==> src/rtl/loader_pkg.sv <==
// Shared types and constants for the instruction loader: FSM state
// encoding, stream framing constants and a header-size helper.
package loader_pkg;

    typedef enum logic [2:0] {
        ST_IDLE  = 3'd0,
        ST_LEN   = 3'd1,
        ST_DATA  = 3'd2,
        ST_WRITE = 3'd3,
        ST_DONE  = 3'd4
    } state_t;

    // Stream bytes that make up one 32-bit instruction word.
    localparam int unsigned BYTES_PER_WORD = 4;

    // Number of bytes in the little-endian word-count header.
    function automatic int unsigned hdr_bytes(input int unsigned len_w);
        return len_w / 8;
    endfunction

endpackage

==> src/rtl/byte_packer.sv <==
// Packs a little-endian byte stream into 32-bit words. The newest byte
// always enters at the top, so after four shifts byte 0 sits in [7:0].
// o_word is the word as it will look once the byte on i_byte is taken,
// so the FSM can latch a complete word on the same edge as the 4th byte.
module byte_packer
    import loader_pkg::*;
(
    input  logic        i_clk,
    input  logic        i_rst_n,
    input  logic        i_clear,
    input  logic        i_shift,
    input  logic [7:0]  i_byte,
    output logic [31:0] o_word,
    output logic        o_word_full
);

    logic [23:0] r_shift;
    logic [1:0]  r_cnt;

    assign o_word      = {i_byte, r_shift};
    assign o_word_full = i_shift && (r_cnt == 2'(BYTES_PER_WORD - 1));

    // Byte shift register and position counter; cleared between words.
    always_ff @(posedge i_clk or negedge i_rst_n) begin
        if (!i_rst_n) begin
            r_shift <= 24'd0;
            r_cnt   <= 2'd0;
        end else if (i_clear) begin
            r_shift <= 24'd0;
            r_cnt   <= 2'd0;
        end else if (i_shift) begin
            r_shift <= o_word[31:8];
            r_cnt   <= r_cnt + 2'd1;
        end
    end

endmodule

==> src/rtl/instruction_loader.sv <==
// Loads a program image into the instruction BRAM write port from a
// valid/ready byte stream: a little-endian word-count header followed by
// that many little-endian 32-bit words. Holds the CPU while loading.
module instruction_loader
    import loader_pkg::*;
#(
    parameter int ADDR_W = 14,
    parameter int LEN_W  = 16
) (
    input  logic              i_clk,
    input  logic              i_rst_n,
    input  logic              i_start,
    input  logic              i_byte_valid,
    input  logic [7:0]        i_byte_data,
    output logic              o_byte_ready,
    output logic [ADDR_W-1:0] o_bram_addr,
    output logic [31:0]       o_bram_din,
    output logic              o_bram_we,
    output logic              o_busy,
    output logic              o_done,
    output logic              o_error,
    output logic              o_cpu_hold
);

    localparam int HDR_BYTES = int'(hdr_bytes(LEN_W));
    localparam int HDR_CNT_W = (HDR_BYTES > 1) ? $clog2(HDR_BYTES) : 1;
    // Wide enough to hold both the header value and the memory depth,
    // so that a header equal to the depth is neither truncated nor wrapped.
    localparam int CMP_W     = ((LEN_W > ADDR_W) ? LEN_W : ADDR_W) + 1;
    localparam logic [CMP_W-1:0] DEPTH = CMP_W'(1) << ADDR_W;

    state_t                r_state;
    logic [HDR_CNT_W-1:0]  r_hdr_cnt;
    logic [LEN_W-9:0]      r_len_lo;
    logic [CMP_W-1:0]      r_last;
    logic [ADDR_W-1:0]     r_index;
    logic                  r_byte_ready;
    logic [ADDR_W-1:0]     r_bram_addr;
    logic [31:0]           r_bram_din;
    logic                  r_bram_we;
    logic                  r_busy;
    logic                  r_done;
    logic                  r_error;

    logic                  w_accept;
    logic                  w_pack_clear;
    logic                  w_pack_shift;
    logic [31:0]           w_word;
    logic                  w_word_full;
    logic [LEN_W-1:0]      w_len_next;
    logic [CMP_W-1:0]      w_len_cmp;
    logic                  w_arm;

    assign w_accept     = i_byte_valid && r_byte_ready;
    assign w_arm        = i_start && ((r_state == ST_IDLE) || (r_state == ST_DONE));
    assign w_pack_clear = w_arm || (r_state == ST_WRITE);
    assign w_pack_shift = w_accept && (r_state == ST_DATA);
    // Header arrives LSB first: each new byte enters at the top.
    assign w_len_next   = {i_byte_data, r_len_lo};
    assign w_len_cmp    = CMP_W'(w_len_next);

    byte_packer u_packer (
        .i_clk       (i_clk),
        .i_rst_n     (i_rst_n),
        .i_clear     (w_pack_clear),
        .i_shift     (w_pack_shift),
        .i_byte      (i_byte_data),
        .o_word      (w_word),
        .o_word_full (w_word_full)
    );

    // Load sequencer with all outputs registered alongside the state.
    always_ff @(posedge i_clk or negedge i_rst_n) begin
        if (!i_rst_n) begin
            r_state      <= ST_IDLE;
            r_hdr_cnt    <= '0;
            r_len_lo     <= '0;
            r_last       <= '0;
            r_index      <= '0;
            r_byte_ready <= 1'b0;
            r_bram_addr  <= '0;
            r_bram_din   <= 32'd0;
            r_bram_we    <= 1'b0;
            r_busy       <= 1'b0;
            r_done       <= 1'b0;
            r_error      <= 1'b0;
        end else begin
            case (r_state)
                ST_IDLE, ST_DONE: begin
                    if (i_start) begin
                        r_state      <= ST_LEN;
                        r_hdr_cnt    <= '0;
                        r_byte_ready <= 1'b1;
                        r_busy       <= 1'b1;
                        r_done       <= 1'b0;
                        r_error      <= 1'b0;
                    end
                end
                ST_LEN: begin
                    if (w_accept) begin
                        r_len_lo <= w_len_next[LEN_W-1:8];
                        if (r_hdr_cnt == HDR_CNT_W'(HDR_BYTES - 1)) begin
                            if (w_len_cmp == CMP_W'(0)) begin
                                r_state      <= ST_DONE;
                                r_byte_ready <= 1'b0;
                                r_busy       <= 1'b0;
                                r_done       <= 1'b1;
                                r_error      <= 1'b0;
                            end else if (w_len_cmp > DEPTH) begin
                                r_state      <= ST_DONE;
                                r_byte_ready <= 1'b0;
                                r_busy       <= 1'b0;
                                r_done       <= 1'b1;
                                r_error      <= 1'b1;
                            end else begin
                                r_state <= ST_DATA;
                                r_index <= '0;
                                r_last  <= w_len_cmp - CMP_W'(1);
                            end
                        end else begin
                            r_hdr_cnt <= r_hdr_cnt + HDR_CNT_W'(1);
                        end
                    end
                end
                ST_DATA: begin
                    if (w_word_full) begin
                        r_state      <= ST_WRITE;
                        r_byte_ready <= 1'b0;
                        r_bram_we    <= 1'b1;
                        r_bram_addr  <= r_index;
                        r_bram_din   <= w_word;
                    end
                end
                ST_WRITE: begin
                    r_bram_we <= 1'b0;
                    if (CMP_W'(r_index) == r_last) begin
                        r_state <= ST_DONE;
                        r_busy  <= 1'b0;
                        r_done  <= 1'b1;
                    end else begin
                        r_state      <= ST_DATA;
                        r_index      <= r_index + ADDR_W'(1);
                        r_byte_ready <= 1'b1;
                    end
                end
                default: begin
                    r_state      <= ST_IDLE;
                    r_byte_ready <= 1'b0;
                    r_bram_we    <= 1'b0;
                    r_busy       <= 1'b0;
                    r_done       <= 1'b0;
                    r_error      <= 1'b0;
                end
            endcase
        end
    end

    assign o_byte_ready = r_byte_ready;
    assign o_bram_addr  = r_bram_addr;
    assign o_bram_din   = r_bram_din;
    assign o_bram_we    = r_bram_we;
    assign o_busy       = r_busy;
    assign o_done       = r_done;
    assign o_error      = r_error;
    assign o_cpu_hold   = r_busy;

endmodule

==> config.mk <==
export PLATFORM = ihp-sg13g2
export DESIGN_NAME = instruction_loader
export DESIGN_NICKNAME = d
export VERILOG_FILES = /design/src/rtl/loader_pkg.sv /design/src/rtl/byte_packer.sv /design/src/rtl/instruction_loader.sv
export SDC_FILE = /design/constraint.sdc
export NUM_CORES = 1
export LEC_CHECK = 0
export BUFFER_PORTS_ARGS = -buffer_cell sg13g2_buf_4
export CORE_MARGIN = 22
export CORE_UTILIZATION = 50
export CTS_BUF_LIST = sg13g2_buf_16
export DETAILED_ROUTE_END_ITERATION = 16
export GPL_ROUTABILITY_DRIVEN = 0
export PLACE_DENSITY_LB_ADDON = 0.08
export SLEW_MARGIN = 20
export SYNTH_ARGS = -nofsm -noshare
export SYNTH_HDL_FRONTEND = slang
export SYNTH_SLANG_ARGS = --single-unit
==> constraint.sdc <==
create_clock -name i_clk -period 2.7 [get_ports i_clk]
set_input_delay 0.54 -clock i_clk [delete_from_list [all_inputs] [get_ports i_clk]]
set_output_delay 0.54 -clock i_clk [all_outputs]
set_load 0.05 [all_outputs]
* Word level (Yosys, flattened, before mapping)
Cells that the tools add are included.
** Operators by class
- Add/subtract/negate cells :: 4
- Order comparisons :: 1
- Eq/ne operators :: 15
- Muxes and demuxes :: 44
- Bitwise operators :: 5
- Reduce and logical (&&, ||, !) cells :: 24
** Operators by type and width (count)
- two-way mux 14 bit :: 5
- two-way mux 24 bit :: 2
- one-hot mux 14 bit (2 select lines) :: 1
- two-way mux 3 bit :: 7
- two-way mux 1 bit :: 20
- AND reduction 6 bit :: 3
- == test 14 x 17 -> 1 bit :: 1
- logical NOT 17 bit :: 1
- subtractor 16 x 1 -> 17 bit (second input constant) :: 1
- > comparator 16 x 15 -> 1 bit (second input constant) :: 1
- adder 14 x 1 -> 14 bit (second input constant) :: 1
- inequality test 2 bit (second input constant) :: 6
- one-hot mux 1 bit (4 select lines) :: 3
- one-hot mux 3 bit (4 select lines) :: 1
- AND reduction 5 bit :: 2
- == test 3 x 2 -> 1 bit (second input constant) :: 2
- AND reduction 2 bit :: 3
- nonzero test 2 bit :: 3
- NOT 1 bit :: 5
- logical AND 1 bit :: 4
- two-way mux 2 bit :: 2
- inequality test 2 x 1 -> 1 bit (second input constant) :: 2
- one-hot mux 1 bit (2 select lines) :: 2
- AND reduction 4 bit :: 1
- other kinds (12) :: 14
** Word-level totals
- Register bits after elaboration :: 120
- Bits of input ports :: 12
- Output and inout bits :: 52
- Logic and storage cells :: 107

* Longest topological paths before layout
Gate-level depths: netlist of the first run.
- Word-level depth :: 6
- Depth in mapped cells :: 10
- Gate-level depth less buffers :: 6

* Hierarchy
From an unflattened synthesis of the first run, not the netlist that was laid out.
** Unflattened totals
- Cells, all modules :: 541
- Area total of the unflattened synthesis :: 10913.5 sq um
** By module, submodules not included
- instruction_loader :: times used 1, cells an instance 419, area each 8489.5 sq um, seq. area each 4604.9 sq um
- byte_packer :: times used 1, cells an instance 122, area each 2424.0 sq um, seq. area each 1273.7 sq um

* Worst setup path after synthesis of the first run
Ideal clock, no wire load.
- Path type :: input port to flip-flop
- Start :: input i_byte_data[0]
- End :: register r_done (netlist: o_done)
- Setup time :: 123 ps
- Arrival :: 1538 ps
- Data required time :: 2577 ps
- Setup slack :: 1039 ps
- Stages on the path :: 8
- Buffers on the path :: 2
- Path through :: buf_4 > nor3_1 > and4_1 > buf_4 > a21oi_1 > or3_1 > a21oi_2 > mux2_1
** Between the ends
- Word-level cells in the longest chain between the ends :: 5
- Elaborated cells between the ends (all ways) :: 8
- Classes of those cells :: order compare: 1; eq/ne: 1; mux: 4; reduce/logical: 2
** Ends and longest elaborated chain
- start: declaration :: line instruction_loader.sv:14 : input logic [7:0] i_byte_data,
- parallel branches: the longest is 5 deep, another holds > comparator 16 x 15 -> 1 bit
- end signal: assignment :: line instruction_loader.sv:85 : r_done <= 1'b0;
- end signal: assignment :: line instruction_loader.sv:95 : r_done <= 1'b0;
- end signal: assignment :: line instruction_loader.sv:107 : r_done <= 1'b1;
- end: declaration :: line instruction_loader.sv:42 : logic r_done;
Parallel ways; which one is timed is not known. The select of a mux whose other input is x is not followed.
A chain may end at the register's enable or synchronous reset.

* Worst setup path in the final report of the first run
- Start :: input i_byte_data[0]
- End :: register r_last[12]
** Between the ends
- Word-level cells in the longest chain between the ends :: 3
- Elaborated cells between the ends (all ways) :: 6
- Classes of those cells :: add/sub: 1; order compare: 1; bitwise: 2; reduce/logical: 2
** Ends and longest elaborated chain
- > comparator 16 x 15 -> 1 bit / logical NOT 17 bit (equally long branches) :: line instruction_loader.sv:109, instruction_loader.sv:103
- NOT 1 bit (no source line)
- AND reduction 5 bit (no source line)
- end signal: assignment :: line instruction_loader.sv:118 : r_last <= w_len_cmp - CMP_W'(1);
- end: declaration :: line instruction_loader.sv:35 : logic [CMP_W-1:0] r_last;
Parallel ways exist; a longest one is shown, timed or not.

==> out/results.txt, run 1 <==
status: complete, but fails checks
failing checks: max-fanout violations
post-synthesis cell type count: 33
# Taps: 0
most common cell in the synthesized netlist: dfrbpq_1
clock skew: 0.009665 ns
Reg2Reg Depth: 7
Syn Inst Count: 513
Nets: 651
Max clock buf depth: 3
Max FO, Critical Path: 8
upper clock frequency limit: 583.6 MHz
critical path type: in -> reg
flop-to-flop setup slack: 1.02 ns
Synth Flop Type: dfrbpq_1
fin util: 66.10%
Worst path slowest cell: o21ai_1
Rel. slew slack: 84.95%
crit share post-route: 63.46%
hpwl dp: 13.51 mm
Lkg Pwr: 541.2 nW
clock sink count: 120
PortBufs: 63
Pwr Density: 573.5 nW/um^2
via count: 3975
stages on the worst setup path: 8
GRT Residual Overflow: 0
clock transition at the registers of the reported paths: 0.02 ns
Data required, critical path: 2.84 ns
Buf/Inv on CP: 2
Post-CTS Repair Setup Buffers: 0
CP endpoint kind: flop
vias per cell: 6.163
placed insts: 588
Syn Area/Cell: 19.45 um^2
Cell Area, Synth: 9977 um^2
ant diodes: 0
max-fanout violation count: 1
Synth area leader: dfrbpq_1
Starting DRT DRC Count: 173
total number of placement rows: 37
worst-skew pair later-pin latency: 0.29 ns
CP startpoint kind: primary input
Ports: 64
min-delay src: r_last[14]$_DFFE_PN0P_
PostCTS Resize Cnt: 0
first-pass GRT wire length: 29.12 mm
final wirelength: 18.52 mm
Syn-to-layout area delta: 30.75%
Top cell by count, worst path: o21ai_1
H-tree levels: 5
Routed Antenna Nets: 0
crit path cell chain: buf_4 -> nor3_1 -> and4_1 -> a21oi_1 -> o21ai_1 -> buf_1 -> nand2_1 -> o21ai_1
Die Width: 185.3 um
Max Cap Viol: 0
Hold-fix buffers, CTS: 0
Critical Path AT: 1.86 ns
Core Footprint: 19740 um^2
actual slew at the worst max-slew pin: 0.3774 ns
Crit path max-delay family: simple AND/OR/NAND/NOR gates
vias in the first global route: 4309
global-route usage over all layers: 7.509%
Hold Path End: r_last[14]$_DFFE_PN0P_
Final Setup Violations: 0
Die Y: 185.3 um
DRC Markers: 0
Initial Util: 50.55%
max-slew violations: 0
Critical R2R Launch: r_len_lo[4]$_DFFE_PN0P_
Syn Nets: 525
Synth Register Bits: 120
post-synth top area share: 58.92%
Hold Crit Class: reg -> reg
total CTS buffers: 49
setup TNS: 0 ns
antenna violations before repair: 0
RSZ-0062 raised after global routing: false
CTS root buf: buf_16
CP peak stage delay: 0.31 ns
share of layout cells above drive strength 1: 19.22%
commonest cells in the synthesized netlist: dfrbpq_1 (120), nand2_1 (70), o21ai_1 (45)
largest net degree at the start of global routing: 17
Synth area leaders: dfrbpq_1 (59%), mux2_1 (7.6%), nand2_1 (5.1%), o21ai_1 (4.1%), a21oi_1 (3.1%)
sequential-to-total area share from yosys stat: 58.92%
DR WL/cell: 28.71 um
die area: 34320 um^2
Pre-Repair DR Iteration Count: 4
Hold Vio Cnt, Final: 0
hold path depth: 1
min Tclk post-route: 1.713 ns
final non-filler cell total: 645
maximum VDD drop: 10.87 mV
R2R Path End: r_last[12]$_DFFE_PN0P_
CTS tree: done
yosys warns: 1
-- final cells by class --
type,count,area (um^2)
multi-input cells,324,3449
flip-flops and latches,120,5879
inverters,30,163.3
clock buffers,49,2223
clock inverters,8,43.55
fillers,905,6692
repair buffers,114,1288
-- worst max-delay path by stage --
stage	start	end	slack [ns]
after global routing	r_state[2]$_DFFE_PN0P_	o_bram_din[25]$_DFFE_PN0P_	0.85
after floorplan	i_byte_data[0]	o_done$_DFFE_PN0P_	1.04
after detailed placement	i_byte_valid	o_bram_din[27]$_DFFE_PN0P_	0.69
final	i_byte_data[0]	r_last[12]$_DFFE_PN0P_	0.99
after CTS	i_byte_valid	o_bram_din[24]$_DFFE_PN0P_	0.98
after global placement	i_byte_valid	o_bram_din[24]$_DFFE_PN0P_	0.78
-- per-layer routing --
| metal | track usage [%] | routed length (um) |
|---|---|---|
| Metal4 | 0 | 327 |
| Metal2 | 17.57 | 9405 |
| Metal3 | 12.96 | 8785 |
| Metal5 | 0 | 0 |
-- cell families after synthesis --
| kind of cell | count (synthesis) | share of synthesized area [%] |
|---|---|---|
| AND/OR/NAND/NOR | 152 | 13.04 |
| flip-flops | 120 | 58.92 |
| multiplexers | 43 | 7.838 |
| buffers and inverters | 69 | 6.511 |
| XOR/XNOR | 26 | 3.783 |
| AO/OA/AOI/OAI | 103 | 9.904 |
-- where the power goes --
group	switching, mW	internal, mW
Combinational	0.535	0.362
Clock	0.856	2.63
Sequential	0.224	2.87
Total	1.61	5.87
-- worst reg2reg max path, delay by kind of cell, from the launching register on --
family | cells | stage delay (ns)
and+or+nand+nor | 3 | 0.62
buffers and inverters | 1 | 0.22
DFF | 1 | 0.21
AOI/OAI and AO/OA | 3 | 0.49
-- sequential cells by signal (all words and copies together) (netlist names) --
| register | flops |
|---|---|
| r_last | 17 |
| r_index | 14 |
| o_busy | 1 |
| o_done | 1 |
| o_bram_din | 32 |
| r_len_lo | 8 |
| r_hdr_cnt | 1 |
| o_byte_ready | 1 |
| u_packer.r_shift | 24 |
| r_state | 3 |
| u_packer.r_cnt | 2 |
| o_bram_addr | 14 |
| o_error | 1 |
| o_bram_we | 1 |
-- cells in the final DEF (no fill, tap or decap), drive strengths merged, types with 7 or more instances in the layout --
| cell type | synthesis | final |
|---|---|---|
| nand4 | 7 | 7 |
| and2 | 7 | 7 |
| nand2 | 70 | 70 |
| buf | 39 | 163 |
| nor3 | 11 | 11 |
| xnor2 | 14 | 14 |
| mux2 | 43 | 43 |
| inv | 30 | 38 |
| xor2 | 12 | 12 |
| a22oi | 20 | 20 |
| dfrbpq | 120 | 120 |
| o21ai | 45 | 45 |
| a21oi | 36 | 36 |
| nor2 | 23 | 23 |
| nand3 | 12 | 12 |
-- stage by stage --
step,hold WS (ns),cell area (um^2),total power [mW],worst slack [ns]
2_1_floorplan,0.2529,9977,3.780,1.039
3_3_place_gp,0.2639,10780,3.980,0.7792
3_5_place_dp,0.2687,10780,4.007,0.6907
4_1_cts,0.2738,13050,7.508,0.9840
5_1_grt,0.2908,13050,7.731,0.8512
6_report,0.2695,13050,7.482,0.9866
No activity file was read; power rests on OpenSTA's default activity.
==> run 2, diff against run 1 <==
==> constraint.sdc (replaced) <==
create_clock -name i_clk -period 1.4 [get_ports i_clk]
set_input_delay 0.28 -clock i_clk [delete_from_list [all_inputs] [get_ports i_clk]]
set_output_delay 0.28 -clock i_clk [all_outputs]
set_load 0.05 [all_outputs]
==> run 2 against run 1 <==
  * The flow still finishes with violations (max-fanout violations)
  * Combinational power up 130%
  * Final cell count up 6.0%
  * Non-clock buffer count up 39
  * Sequential power up 89%
  * Final area up 3.5%
  * Global-route usage about the same
  * Largest power group unchanged
==> out/results.txt, run 2 (synthesis results as in run 1) <==
most frequent cells in the layout: dfrbpq_1 (119), buf_4 (71), nand2_1 (70), buf_1 (58), buf_16 (49)
clock sink count: 120
CTS root buf: buf_16
CP startpoint kind: flop
Nets: 690
Initial Util: 50.55%
placed insts: 622
design area: 13500 um^2
Critical Path AT: 1.48 ns
die area: 34320 um^2
Critical R2R Launch: r_index[1]$_DFFE_PN0P_
antenna violations before repair: 0
Die Width: 185.3 um
total number of placement rows: 37
ant diodes: 0
Clock power frac: 45.7%
clock skew: 0.007994 ns
share of total power in combinational logic: 14.0%
Placement Cell Area: 11110 um^2
failing checks: max-fanout violations
switching share of power: 21.43%
Hold Crit Class: in -> reg
Lkg Pwr: 520.8 nW
Starting DRT DRC Count: 167
first-pass GRT wire length: 29.55 mm
largest net degree at the start of global routing: 17
Pre-Repair DR Iteration Count: 4
Largest register FFs: 32
crit path to: o_done$_DFFE_PN0P_
DR WL/cell: 26.82 um
final non-filler cell total: 684
total power: 14.60 mW
via count: 4068
crit share post-route: 94.12%
pre-CTS WS: -0.05796 ns
setup slack after layout: 0.08229 ns
Rel. slew slack: 86.41%
clock transition at the registers of the reported paths: 0.02 ns
Ports: 64
CP endpoint kind: flop
flop-to-flop setup slack: 0.08 ns
worst-skew pair later-pin latency: 0.28 ns
Max Cap Viol: 0
upper clock frequency limit: 758.9 MHz
final wirelength: 18.34 mm
Max clock buf depth: 3
maximum VDD drop: 13.19 mV
H-tree levels: 5
max-slew violations: 0
Syn-to-layout area delta: 35.33%
commonest non-fill, non-tap cell in the layout: dfrbpq_1
RSZ-0062 raised after global routing: true
GRT Residual Overflow: 0
Data required, critical path: 1.56 ns
actual slew at the worst max-slew pin: 0.3407 ns
setup TNS: 0 ns
min Tclk post-route: 1.318 ns
critical path startpoint: r_index[1]$_DFFE_PN0P_
Max FO, Critical Path: 4
Pwr Density: 1081 nW/um^2
Final Setup Violations: 0
min-delay src: i_byte_data[6]
CTS tree: done
vias in the first global route: 4463
Core Footprint: 19740 um^2
hpwl dp: 13.59 mm
# Taps: 0
Flop pwr share: 40.2%
vias per cell: 5.947
Switch Pwr: 3.128 mW
critical path type: reg -> reg
Hold Vio Cnt, Final: 0
status: complete, but fails checks
Die Y: 185.3 um
Hold-fix buffers, CTS: 0
share of layout cells above drive strength 1: 23.39%
PortBufs: 63
total CTS buffers: 49
R2R Path End: o_done$_DFFE_PN0P_
Reg2Reg Depth: 7
DRC Markers: 0
Internal: 11.47 mW
max-fanout violation count: 1
global-route usage over all layers: 7.543%
Routed Antenna Nets: 0
[run 2: worst min path at each step]
stage,endpoint,slack [ns],cells after the start
after floorplan,r_last[15]$_DFFE_PN0P_,0.25,1
after global placement,r_last[15]$_DFFE_PN0P_,0.26,1
after detailed placement,r_last[15]$_DFFE_PN0P_,0.26,1
after CTS,u_packer.r_shift[7]$_DFFE_PN0P_,0.19,1
after global routing,u_packer.r_shift[7]$_DFFE_PN0P_,0.17,1
final,u_packer.r_shift[22]$_DFFE_PN0P_,0.20,3
[run 2: cell type report]
type                            count  area [um^2]
Fill cell                         865         6234
Multi-Input combinational cell    324         3495
Sequential cell                   120         5880
Clock buffer                       49         2223
Inverter                           30        163.3
Clock inverter                      8        43.55
Timing Repair Buffer              153         1698
[run 2: what timing repair did]
| action | in CTS | in global routing |
|---|---|---|
| setup buffers | 0 | 5 |
| resized for setup | 0 | 13 |
| hold endpoints to repair | 0 | 0 |
| endpoints found under the setup margin | 0 | 24 |
[run 2: through the flow]
stage	hold slack, ns	util (%)
after floorplan	0.2529	-
after global placement	0.2635	56.30
after detailed placement	0.2644	56.30
after CTS	0.1888	67.78
after global routing	0.1717	68.41
final	0.2006	68.41
[run 2: layer usage]
metal / track usage, % / up-vias / share of wire, % / wire (um)
Metal1: - / 2173 / - / -
Metal2: 17.58 / 1862 / 51 / 9270
Metal3: 13.02 / 33 / 48 / 8813
Metal4: 0.06654 / 0 / 1.4 / 259
Metal5: 0 / - / 0 / 0
[run 2: power by group through the flow]
stage	Clock [mW]	Combinational, mW	Sequential [mW]
finish	6.67	2.05	5.87
global route	6.91	2.29	5.93
CTS	6.72	1.99	5.88
detailed placement	0	1.96	5.91
global placement	0	1.93	5.89
floorplan	0	1.40	5.89
[run 2: critical path: stages, from the launching register on]
cell and delay (ns):
dfrbpq_1 0.18, xor2_1 0.11, or4_1 0.19, nor4_2 0.14, buf_2 0.11, nand3_1 0.14
a21oi_2 0.14, mux2_1 0.18
==> run 3, diff against run 2 <==
==> constraint.sdc (replaced) <==
create_clock -name i_clk -period 1.31 [get_ports i_clk]
set_input_delay 0.262 -clock i_clk [delete_from_list [all_inputs] [get_ports i_clk]]
set_output_delay 0.262 -clock i_clk [all_outputs]
set_load 0.05 [all_outputs]
==> run 3 against run 2 <==
  * The run ends with max-fanout violations, negative setup slack unresolved
  * Utilization grew 1.8 points
  * Sequential share of layout area shrank 1.0 points
  * First-iteration DRC count grew 12%
  * Worst setup slack lost 0.086 ns
  * Final area grew 2.7%
  * Final cell count grew 2.9%
  * Die area is the same
==> out/results.txt, run 3 (synthesis results as in run 1) <==
status: complete, but fails checks
failing checks: max-fanout violations, negative setup slack
vias per cell: 5.976
PortBufs: 63
clock skew: 0.01006 ns
antenna violations before repair: 0
upper clock frequency limit: 761.0 MHz
clock sink count: 120
Nets: 710
min Tclk post-route: 1.314 ns
# Taps: 0
first-pass GRT wire length: 29.58 mm
Hold Vio Cnt, Final: 0
crit share post-route: 100.3%
worst-skew pair later-pin latency: 0.28 ns
H-tree levels: 5
Final Setup Violations: 1
Die Width: 185.3 um
Initial Util: 50.55%
most frequent cells in the layout: dfrbpq_1 (112), buf_1 (81), buf_4 (66), nand2_1 (57), buf_16 (52)
actual slew at the worst max-slew pin: 0.3278 ns
largest net degree at the start of global routing: 17
CTS tree: done
CP startpoint kind: flop
Core Footprint: 19740 um^2
GRT Residual Overflow: 0
maximum VDD drop: 21.92 mV
Rel. slew slack: 86.93%
Die Y: 185.3 um
Syn-to-layout area delta: 38.93%
Lkg Pwr: 510.3 nW
commonest non-fill, non-tap cell in the layout: dfrbpq_1
Critical Path AT: 1.46 ns
max-fanout violation count: 1
placed insts: 642
Pre-Repair DR Iteration Count: 4
Starting DRT DRC Count: 187
RSZ-0062 raised after global routing: true
vias in the first global route: 4551
Hold Crit Class: in -> reg
total CTS buffers: 49
CP endpoint kind: flop
clock transition at the registers of the reported paths: 0.02 ns
ant diodes: 0
Max Cap Viol: 0
Hold-fix buffers, CTS: 0
Fin Hold WS: 0.1815 ns
die area: 34320 um^2
Max FO, Critical Path: 8
DRC Markers: 0
via count: 4207
global-route usage over all layers: 7.607%
Data required, critical path: 1.46 ns
setup TNS: -0.004132 ns
hpwl dp: 13.96 mm
final non-filler cell total: 704
setup slack after layout: -0.004132 ns
Routed Antenna Nets: 0
Largest register FFs: 32
Max clock buf depth: 3
Pwr Density: 1137 nW/um^2
max-slew violations: 0
share of layout cells above drive strength 1: 26.14%
CTS root buf: buf_16
final wirelength: 18.88 mm
total number of placement rows: 37
critical path type: reg -> reg
Ports: 64
DR WL/cell: 26.81 um
==> run 3: power breakdown <==
group | switching [mW] | internal, mW
Clock | 1.71 | 5.42
Combinational | 1.36 | 0.993
Sequential | 0.336 | 5.94
Total | 3.41 | 12.4
==> run 3: worst paths after layout <==
check	slack, ns	startpoint	depth (start not counted)	to
max	-0.004	r_index[1]$_DFFE_PN0P_	9	r_index[6]$_DFFE_PN0P_
min	0.18	i_byte_data[7]	3	u_packer.r_shift[23]$_DFFE_PN0P_
max reg2reg	-0.004	r_index[1]$_DFFE_PN0P_	9	r_index[6]$_DFFE_PN0P_
min reg2reg	0.27	r_last[15]$_DFFE_PN0P_	1	r_last[15]$_DFFE_PN0P_
max in group asynchronous	0.67	i_rst_n	3	u_packer.r_shift[5]$_DFFE_PN0P_
min in group asynchronous	0.20	i_rst_n	1	o_bram_din[20]$_DFFE_PN0P_
==> run 3: metrics by stage <==
step / setup slack (ns) / instance area, um^2 / power (mW) / utilization (%)
6_report: -0.004132 / 13860 / 15.77 / 70.23
5_1_grt: -0.07762 / 13860 / 16.28 / 70.23
4_1_cts: -0.01571 / 13740 / 15.73 / 69.63
3_5_place_dp: -0.08660 / 11350 / 8.526 / 57.48
3_3_place_gp: -0.04001 / 11350 / 8.462 / 57.48
2_1_floorplan: 0.01265 / 10020 / 7.808 / -
==> run 3: critical path: stages (launching register included) <==
cell	delay, ns
dfrbpq_2	0.19
xor2_1	0.10
or4_1	0.18
nor4_2	0.19
buf_2	0.13
and3_1	0.13
nor3_2	0.05
buf_8	0.09
buf_1	0.06
a21oi_1	0.06
==> run 3: timing repair <==
action / CTS / global route
pin swaps: 11 / 27
cloned: 0 / 0
endpoints found under the setup margin: 17 / 50
resized for setup: 19 / 19
setup buffers: 0 / 6
==> run 3: metal layers <==
| layer | wire length, um | global-route usage, % |
|---|---|---|
| Metal5 | 0 | 0 |
| Metal4 | 288 | 0.01331 |
| Metal3 | 9092 | 13.14 |
| Metal2 | 9497 | 17.77 |
==> run 3: layout make-up <==
cell class	instances	area, um^2
fill	818	5875
inverter	30	163.3
sequential	120	5893
clock buffer	49	2223
timing repair buffer	173	1963
multi-input combinational	324	3576
clock inverter	8	43.55
